File: config.mk
export PLATFORM = ihp-sg13g2
export DESIGN_NAME = sr_w_pl
export DESIGN_NICKNAME = d
export VERILOG_FILES = /design/src/rtl/sr_w_pl_pkg.sv /design/src/rtl/sr_w_pl.sv
export SDC_FILE = /design/constraint.sdc
export NUM_CORES = 1
export LEC_CHECK = 0
export BUFFER_PORTS_ARGS = -buffer_cell sg13g2_buf_2
export CAP_MARGIN = 25
export CORE_AREA = 24 24 87 90
export DETAILED_ROUTE_END_ITERATION = 10
export DIE_AREA = 0 0 111 114
export MAX_ROUTING_LAYER = Metal4
export SLEW_MARGIN = 30
export SYNTH_ARGS = -nofsm -noshare
export SYNTH_HDL_FRONTEND = slang
export SYNTH_SLANG_ARGS = --single-unit
export TNS_END_PERCENT = 50
File: constraint.sdc
create_clock -name clk -period 1.7 [get_ports clk]
set_input_delay 0 -clock clk [delete_from_list [all_inputs] [get_ports clk]]
set_output_delay 0 -clock clk [all_outputs]
set_load 0.01 [all_outputs]
File: src/rtl/sr_w_pl_pkg.sv
// Shared definitions for the sr_w_pl shift/load register.
package sr_w_pl_pkg;

  // Operation select encoding
  localparam logic [1:0] SEL_HOLD = 2'b00;
  localparam logic [1:0] SEL_LOAD = 2'b01;
  localparam logic [1:0] SEL_SHR  = 2'b10;
  localparam logic [1:0] SEL_SHL  = 2'b11;

endpackage : sr_w_pl_pkg

File: src/rtl/sr_w_pl.sv
// N-bit register with hold, parallel load and logical shift right/left.
// OUT is driven straight from the register, so no input reaches it combinationally.
module sr_w_pl
  import sr_w_pl_pkg::*;
#(
  parameter int unsigned N = 8
) (
  output logic [N-1:0] OUT,
  input  logic         clk,
  input  logic [N-1:0] IN,
  input  logic [1:0]   sel,
  input  logic         rst
);

  logic [N-1:0] r_q;
  logic [N-1:0] r_d;

  // Next-state mux; unknown or unlisted sel values fall back to hold
  always_comb begin
    r_d = r_q;
    case (sel)
      SEL_HOLD: r_d = r_q;
      SEL_LOAD: r_d = IN;
      SEL_SHR:  r_d = {1'b0, r_q[N-1:1]};
      SEL_SHL:  r_d = {r_q[N-2:0], 1'b0};
      default:  r_d = r_q;
    endcase
  end

  // Register update; reset overrides every operation including load
  always_ff @(posedge clk) begin
    if (rst) begin
      r_q <= '0;
    end else begin
      r_q <= r_d;
    end
  end

  assign OUT = r_q;

endmodule : sr_w_pl

==> results by group, run 1 <==
STA
  – Final slew viol count: 0
  – Worst-margin pin slew: 275 ps
  – Pins over their fanout limit: 0
  – Hold slack final: 23.7 ps
  – Worst Skew: 0.0497 ps
  – Crit share post-route: 36.9%
  – Max-slew headroom: 89.0%
  – Final min period: 627 ps
  – Final setup viols: 0
  – Highest Clock Rate: 1.59 GHz
  – Unrepaired setup endpoints after global routing: false
  – TNS Setup: 0 ps
  – Final count of hold timing violations: 0

Final layout
  – Diodes inserted: 0
  – Layout Utilization: 27.4%
  – Share of cells above drive strength 1: 38.3%
  – Layout area overhead: 20.1%
  – Post-layout nets: 74
  – Largest register FFs: 8
  – Final instance area: 1040 um2

Clock network
  – Sink Count: 8
  – Clk Latency, worst-skew pair: 150 ps
  – Number of H-tree levels: 1
  – Post-CTS Hold Buffers: 0
  – Setup bufs post-CTS: 0
  – Root buffer cell: buf_2
  – Reg clk slew, reported paths: 50 ps
  – CTS tree: done
  – Worst-case clock buffer depth: 2
  – Post-CTS sizing: 0
  – CTS Buf Count: 3

Setup path
  – Reg2Reg Depth: 2
  – Reg-to-Reg End: OUT[2]
  – CP bufs+invs: 2
  – CP peak stage delay: 290 ps
  – CP top delay family: buffers and inverters
  – Slowest-stage cell, CP: mux4_1
  – Worst-path fanout max: 8
  – R2R Setup Slk: 1080 ps
  – Worst Setup EP: OUT[4]
  – Worst setup path startpoint: sel[1]
  – Arr. time, crit path: 670 ps
  – Critical Path End Type: flip-flop
  – Data required time of the critical path: 1740 ps
  – Worst path cell trace: buf_2, buf_1, mux4_1, nor2b_1
  – Startpoint Class: input pin
  – Setup CP Type: in2reg
  – Worst r2r src: OUT[1]
  – Cell depth of the worst setup path: 4

Global route
  – Grt ovf: 0
  – First-pass GRT wire length: 2.66 mm
  – Vias in the first global route: 369
  – Gr usage total: 2.99%
  – Initial antenna violation count: 0
  – Largest net degree at the start of global routing: 9

Floorplan
  – Die H: 114 um
  – Die area: 12700 um2
  – I/O pins: 20
  – Core Box Area: 3800 um2
  – Initial Utilization: 22.8%
  – Standard-cell rows: 16
  – Die Wd: 111 um
  – Well Taps: 0

Run
  – Maxcap violations: 0

Yosys
  – Post-synthesis register bit count: 8
  – Post-Synthesis Cell Area: 867 um2
  – Top-count cell post-synth: dfrbpq_1
  – Ys flop type: dfrbpq_1
  – Synth area leaders: dfrbpq_1, mux4_1, buf_16
  – Top cells by count, synth: dfrbpq_1, mux4_1, nor2b_1
  – Synth area leader: dfrbpq_1
  – YS warnings: 1
  – Syn Area/Cell: 28.0 um2
  – Synth cell types: 12
  – Yosys top cell area share: 45.2%
  – Seq/Total Area, Yosys: 45.2%
  – Synth Instances: 31

Placed design
  – PortBufs: 19
  – RD Place Congestion: 0.638
  – Placed cell areas: 1010 um2

Route
  – Drt total wl: 1.80 mm
  – Final ANT Viol Nets: 0
  – Drt first-iter violations: 27
  – WL Metal3: 1.01 mm
  – Routed length on Metal2: 792 um
  – Residual DRC: 0
  – Vias: 312
  – Vias per cell: 5.20
  – Metal4 wire len: 0 um
  – DR pass1 iterations: 4
  – DR WL/cell: 30.1 um

Power and ir drop
  – VDD IR max: 1700 uV
  – Leakage: 176 nW
  – Pwr Total: 0.404 mW
  – Cell Pwr Density: 388 nW/um2

Status
  – Status: finished clean

Hold path
  – Worst hold path class: in2reg
power breakdown:
part           switching [mW]  internal (mW)  total [mW]
Clock                  0.0415         0.0349      0.0766
Combinational          0.0197         0.0369      0.0566
Sequential            0.00595          0.265       0.271
worst register-to-register path, stage by stage, from the launching register on:
cell,delay [ps]
dfrbpq_1,230
mux4_1,180
nor2b_1,90
cells by family after synthesis:
kind of cell           after synthesis  synth area share (%)
and+or+nand+nor                     10                  10.5
muxes                                8                  30.8
DFF                                  8                  45.2
AOI/OAI and AO/OA                    2                  2.30
buffers and inverters                2                  10.5
other                                1                 0.837
worst min-delay path by stage:
stage                     cells past startpoint  start      to
after floorplan                               1    rst  OUT[0]
after global placement                        2    rst  OUT[1]
after detailed placement                      2    rst  OUT[3]
after CTS                                     2    rst  OUT[5]
after global routing                          2    rst  OUT[3]
final                                         2    rst  OUT[3]
layout by cell type (no fill, tap or decap):
master,synthesis,routed
a21oi_1,1,1
a22oi_1,1,1
buf_1,0,2
buf_2,0,22
dfrbpq_1,8,8
mux2_1,1,1
mux2_2,1,1
mux4_1,6,6
nand2b_1,1,1
nand3b_1,1,1
nor2_1,2,2
nor2b_1,6,6
tiehi,1,8
metal layers:
metal | global-route usage [%] | part of all wire (%) | vias to the layer above
Metal5 | - | 0 | -
Metal4 | 0 | 0 | 0
Metal3 | 4.46 | 56 | 0
Metal2 | 3.97 | 44 | 134
Metal1 | - | - | 178
per-stage QoR:
| stage | std cells | setup WS, ps |
|---|---|---|
| global route | 60 | 1020 |
| finish | 60 | 1070 |
| detailed placement | 57 | 902 |
| floorplan | 38 | 1130 |
| CTS | 60 | 1070 |
| global placement | 57 | 905 |
cell type report:
class | instances | area [um2]
flip-flops and latches | 8 | 392
fillers | 259 | 2760
tie cells | 8 | 58.1
clock buffers | 3 | 27.2
multi-input cells | 20 | 377
repair buffers | 21 | 187
No activity file was read; power rests on OpenSTA's default activity.
==> run 2: changes to the inputs <==
--- a/config.mk
+++ b/config.mk
@@ -5,6 +5,7 @@
 export SDC_FILE = /design/constraint.sdc
 export NUM_CORES = 1
 export LEC_CHECK = 0
+export ABC_AREA = 1
 export BUFFER_PORTS_ARGS = -buffer_cell sg13g2_buf_2
 export CAP_MARGIN = 25
 export CORE_AREA = 24 24 87 90
==> constraint.sdc (replaced) <==
create_clock -name clk -period 0.8 [get_ports clk]
set_input_delay 0 -clock clk [delete_from_list [all_inputs] [get_ports clk]]
set_output_delay 0 -clock clk [all_outputs]
set_load 0.01 [all_outputs]
==> results by group, run 2 <==
Final layout
  – Largest register FFs: 8 (unchanged)
  – Post-layout nets: 115 (+55%)
  – Layout area overhead: 24.3%
  – Most common cell after layout, fill and taps aside: buf_2
  – Share of cells above drive strength 1: 22.8% (-16 points)
  – Non-Filler Instances: 101 (+68%)
  – Commonest non-fill, non-tap cells in the layout: buf_2, nand2_1, a21oi_1, inv_1
  – Final instance area: 1160 um2 (+11%)
  – Layout Utilization: 30.5% (+3.1 points)
  – Diodes inserted: 0 (unchanged)

Power and ir drop
  – Leakage: 168 nW (-4.8%)
  – Cell Pwr Density: 755 nW/um2 (+94%)
  – Pwr Total: 0.875 mW (+120%)
  – VDD IR max: 3510 uV (+110%)

Setup path
  – R2R Setup Slk: 210 ps (-870 ps)
  – Worst-path fanout max: 6 (-2)
  – Startpoint Class: input pin
  – Worst r2r src: OUT[2]
  – Arr. time, crit path: 710 ps (+40 ps)
  – Reg2Reg Depth: 3 (+1)
  – Reg-to-Reg End: OUT[1]
  – Setup CP Type: in2reg
  – Data required time of the critical path: 820 ps (-920 ps)
  – Critical Path End Type: flip-flop

Yosys
  – Yosys top cell area share: 42.0% (-3.2 points)
  – YS warnings: 1 (unchanged)
  – Synth area leaders: dfrbpq_1, nand2_1, a21oi_1
  – Top-count cell post-synth: nand2_1
  – Synth area leader: dfrbpq_1
  – Post-synthesis register bit count: 8 (unchanged)
  – Syn Area/Cell: 13.1 um2 (-53%)
  – Synth Instances: 71 (+130%)
  – Top cells by count, synth: nand2_1, a21oi_1, inv_1
  – Post-Synthesis Cell Area: 933 um2 (+7.5%)
  – Synth cell types: 14 (+2)
  – Seq/Total Area, Yosys: 42.0% (-3.2 points)
  – Ys flop type: dfrbpq_1

Global route
  – First-pass GRT wire length: 3.14 mm (+18%)
  – Initial antenna violation count: 0 (unchanged)
  – Largest net degree at the start of global routing: 9 (unchanged)
  – Grt ovf: 0 (unchanged)
  – Gr usage total: 3.23% (+0.24 points)
  – Vias in the first global route: 533 (+44%)

Clock network
  – Sink Count: 8 (unchanged)
  – Worst-case clock buffer depth: 2 (unchanged)
  – CTS tree: done
  – Reg clk slew, reported paths: 50 ps (about the same)
  – CTS Buf Count: 3 (unchanged)
  – Root buffer cell: buf_2
  – Number of H-tree levels: 1 (unchanged)
  – Clk Latency, worst-skew pair: 150 ps (about the same)

STA
  – Crit share post-route: 86.1%
  – Pins over their fanout limit: 0 (unchanged)
  – Unrepaired setup endpoints after global routing: false
  – Max-slew headroom: 90.2% (+1.1 points)
  – Worst Skew: 5.56 ps (+5.51 ps)
  – Worst-margin pin slew: 247 ps (-28.1 ps)
  – Slack of the critical path: 111 ps (-962 ps)
  – Highest Clock Rate: 1.45 GHz
  – Final slew viol count: 0 (unchanged)
  – Final min period: 689 ps
  – TNS Setup: 0 ps (unchanged)
  – Final count of hold timing violations: 0 (unchanged)
  – Hold slack final: 102 ps (+78.1 ps)
  – Final setup viols: 0 (unchanged)

Route
  – Vias per cell: 5.21 (+0.15%)
  – WL Metal3: 966 um (-4.4%)
  – Metal4 wire len: 30 um (+30 um)
  – Final ANT Viol Nets: 0 (unchanged)
  – DR WL/cell: 20.3 um (-32%)
  – Routed length on Metal2: 1.05 mm (+33%)
  – Drt total wl: 2.05 mm (+14%)
  – DR pass1 iterations: 4 (unchanged)
  – Drt first-iter violations: 32 (+19%)
  – Residual DRC: 0 (unchanged)
  – Vias: 526 (+69%)

Floorplan
  – Core Box Area: 3800 um2 (unchanged)
  – Well Taps: 0 (unchanged)
  – Die Wd: 111 um (unchanged)
  – Die H: 114 um (unchanged)
  – I/O pins: 20 (unchanged)
  – Die area: 12700 um2 (unchanged)
  – Initial Utilization: 24.5% (+1.7 points)
  – Standard-cell rows: 16 (unchanged)

Placed design
  – PortBufs: 19 (unchanged)
  – Placement Setup Slack: 173 ps (-729 ps)
  – RD Place Congestion: 0.624 (-2.1%)
  – Post-Place Cells: 97 (+70%)
  – Placed cell areas: 1120 um2 (+10%)
  – Detailed Place HPWL: 1.77 mm

Hold path
  – Hold_sp: sel[1]
  – Sink of the worst hold path: OUT[7]
  – Worst hold path class: in2reg
  – Hold depth: 4 (+2)

Status
  – Status: finished clean

Run
  – Maxcap violations: 0 (unchanged)
## run 2: cell types whose count changed after synthesis, sizes merged, moves of 2 or more
cell / delta
nor2: +3
mux4: -6
a21oi: +11
nand3: +3
o21ai: +6
inv: +10
nand2: +16
mux2: -2
## run 2: metal layers
layer   global-route usage, %  vias up  share of wire (%)
Metal5                      -        -                  0
Metal4                      0        0                1.5
Metal3                   3.75        7                 47
Metal2                   5.75      237                 51
Metal1                      -      282                  -
## run 2: cell families after synthesis
| group | after synthesis | synth area share [%] |
|---|---|---|
| xor+xnor | 1 | 1.56 |
| simple gates | 31 | 26.5 |
| buf+inv | 12 | 11.7 |
| compound gates | 18 | 17.5 |
| flops | 8 | 42.0 |
| other cells | 1 | 0.778 |
## run 2: power breakdown
| part | total (mW) | switching (mW) | internal, mW |
|---|---|---|---|
| registers | 0.586 | 0.0155 | 0.571 |
| logic | 0.128 | 0.0687 | 0.0592 |
| clock network | 0.161 | 0.0868 | 0.0742 |
## run 2: cell type report
type	instances	area, um2
inverter	10	54.4
multi-input combinational	50	425
clock buffer	3	27.2
timing repair buffer	22	203
tie	8	58.1
sequential	8	392
fill	272	2640
## run 2: worst max path at each step
| stage | start | to | slack [ps] | cells after the start |
|---|---|---|---|---|
| finish | rst | OUT[3] | 110 | 5 |
| global route | rst | OUT[3] | 70 | 5 |
| CTS | rst | OUT[3] | 110 | 5 |
| detailed placement | sel[0] | OUT[4] | 170 | 4 |
| global placement | sel[0] | OUT[4] | 160 | 4 |
| floorplan | OUT[2] | OUT[1] | 270 | 3 |
## run 2: worst max-delay path, cell delays in order
cell and delay (ps):
dlygate4sd3_1 360, buf_2 90, inv_1 120, o21ai_1 80, a21oi_1 80
## run 2: what timing repair did
action	4_1_cts	5_1_grt
setup buffers	0	0
endpoints found under the hold margin	2	0
hold buffers	1	0
gates resized for setup	0	0
==> run 3: changes to the inputs <==
--- a/config.mk
+++ b/config.mk
@@ -5,12 +5,12 @@
 export SDC_FILE = /design/constraint.sdc
 export NUM_CORES = 1
 export LEC_CHECK = 0
-export ABC_AREA = 1
+export ABC_AREA = 0
 export BUFFER_PORTS_ARGS = -buffer_cell sg13g2_buf_2
 export CAP_MARGIN = 25
-export CORE_AREA = 24 24 87 90
+export CORE_AREA = 18 18 81 84
 export DETAILED_ROUTE_END_ITERATION = 10
-export DIE_AREA = 0 0 111 114
+export DIE_AREA = 0 0 99 102
 export MAX_ROUTING_LAYER = Metal4
 export SLEW_MARGIN = 30
 export SYNTH_ARGS = -nofsm -noshare
==> results by group, run 3 (synthesis results as in run 1) <==
Route
  – Final ANT Viol Nets: 0 (unchanged)
  – Residual DRC: 0 (unchanged)
  – Vias per cell: 5.23 (+0.49%)
  – Drt total wl: 1.65 mm (-20%)
  – DR WL/cell: 27.4 um (+35%)
  – DR pass1 iterations: 2 (-2)
  – Drt first-iter violations: 18 (-44%)
  – Vias: 314 (-40%)

Placed design
  – RD Place Congestion: 0.591 (-5.3%)
  – Placement Setup Slack: 167 ps (-6.51 ps)
  – PortBufs: 19 (unchanged)

Setup path
  – Critical Path End Type: flip-flop
  – Startpoint Class: flip-flop
  – Arr. time, crit path: 650 ps (-60 ps)
  – Setup CP Type: reg2reg
  – Data required time of the critical path: 830 ps (about the same)
  – Worst-path fanout max: 4 (-2)

Power and ir drop
  – Pwr Total: 0.853 mW (-2.5%)
  – Cell Pwr Density: 814 nW/um2 (+7.8%)
  – VDD IR max: 2430 uV (-31%)
  – Leakage: 189 nW (+13%)

STA
  – Max-slew headroom: 95.6% (+5.4 points)
  – TNS Setup: 0 ps (unchanged)
  – Crit share post-route: 78.0% (-8.2 points)
  – Worst Skew: 0.945 ps (-4.61 ps)
  – Unrepaired setup endpoints after global routing: false
  – Final min period: 624 ps (-65.3 ps)
  – Slack of the critical path: 176 ps (+65.3 ps)
  – Worst-margin pin slew: 111 ps (-136 ps)
  – Pins over their fanout limit: 0 (unchanged)
  – Final count of hold timing violations: 0 (unchanged)
  – Final slew viol count: 0 (unchanged)
  – Final setup viols: 0 (unchanged)
  – Highest Clock Rate: 1.60 GHz (+10%)

Clock network
  – Sink Count: 8 (unchanged)
  – Worst-case clock buffer depth: 2 (unchanged)
  – CTS Buf Count: 3 (unchanged)
  – Post-CTS sizing: 0 (unchanged)
  – Clk Latency, worst-skew pair: 150 ps (about the same)
  – Reg clk slew, reported paths: 50 ps (about the same)
  – Setup bufs post-CTS: 0 (unchanged)
  – CTS tree: done
  – Root buffer cell: buf_2
  – Number of H-tree levels: 1 (unchanged)
  – Post-CTS Hold Buffers: 0 (-1)

Final layout
  – Most common cell after layout, fill and taps aside: buf_2
  – Fillers: 278 (+2.2%)
  – Area of the multi-input gates: 377 um2 (-11%)
  – Share of cells above drive strength 1: 40.0% (+17 points)
  – Reg area: 392 um2 (unchanged)
  – Layout area overhead: 20.9%
  – Diodes inserted: 0 (unchanged)
  – Largest register FFs: 8 (unchanged)
  – Post-layout nets: 74 (-36%)
  – Commonest non-fill, non-tap cells in the layout: buf_2, dfrbpq_1, tiehi, mux4_1, nor2b_1

Floorplan
  – Die H: 102 um (-11%)
  – Initial Utilization: 21.6% (-2.9 points)
  – Core Box Area: 4010 um2 (+5.4%)
  – Standard-cell rows: 17 (+1)
  – Die Wd: 99 um (-11%)
  – Well Taps: 0 (unchanged)
  – Die area: 10100 um2 (-20%)
  – I/O pins: 20 (unchanged)

Global route
  – Grt ovf: 0 (unchanged)
  – Initial antenna violation count: 0 (unchanged)
  – Vias in the first global route: 355 (-33%)
  – Largest net degree at the start of global routing: 9 (unchanged)
  – First-pass GRT wire length: 2.56 mm (-18%)
  – Gr usage total: 3.47% (+0.24 points)

Hold path
  – Worst hold path class: in2reg

Run
  – Maxcap violations: 0 (unchanged)

Status
  – Status: finished clean
-- run 3: worst paths after layout --
path                  to  slack, ps   start  cells past startpoint
hold reg to reg   OUT[7]        330  OUT[7]                      2
hold / removal    OUT[2]         20     rst                      2
setup / recovery  OUT[6]        180  OUT[5]                      2
setup reg to reg  OUT[6]        180  OUT[5]                      2
-- run 3: routing by layer --
| metal | up-vias | track usage, % | wire [um] |
|---|---|---|---|
| Metal1 | 179 | - | - |
| Metal2 | 135 | 5.45 | 839 |
| Metal3 | 0 | 4.65 | 805 |
| Metal4 | 0 | 0 | 0 |
| Metal5 | - | - | 0 |
-- run 3: stage by stage --
step | area (um2) | util (%) | hold WS [ps] | cells
6_report | 1050 | 26.2 | 23.6 | 60
5_1_grt | 1050 | 26.2 | 25.1 | 60
4_1_cts | 1050 | 26.2 | 25.9 | 60
3_5_place_dp | 1020 | 25.5 | 191 | 57
3_3_place_gp | 1020 | 25.5 | 185 | 57
2_1_floorplan | 918 | - | 52.7 | 38
-- run 3: final cells by class --
type | count | area share, %
clock buffer | 3 | 2.60
tie | 8 | 5.54
sequential | 8 | 37.4
multi-input combinational | 20 | 36.0
timing repair buffer | 21 | 18.5
-- run 3: power breakdown --
| group | internal (mW) | switching, mW |
|---|---|---|
| Sequential | 0.564 | 0.0122 |
| Clock | 0.0740 | 0.0822 |
| Combinational | 0.0794 | 0.0413 |
| Total | 0.717 | 0.136 |
-- run 3: critical path: stages (launching register included) --
cell and delay, ps:
dfrbpq_1 230, mux4_1 180, nor2b_1 90
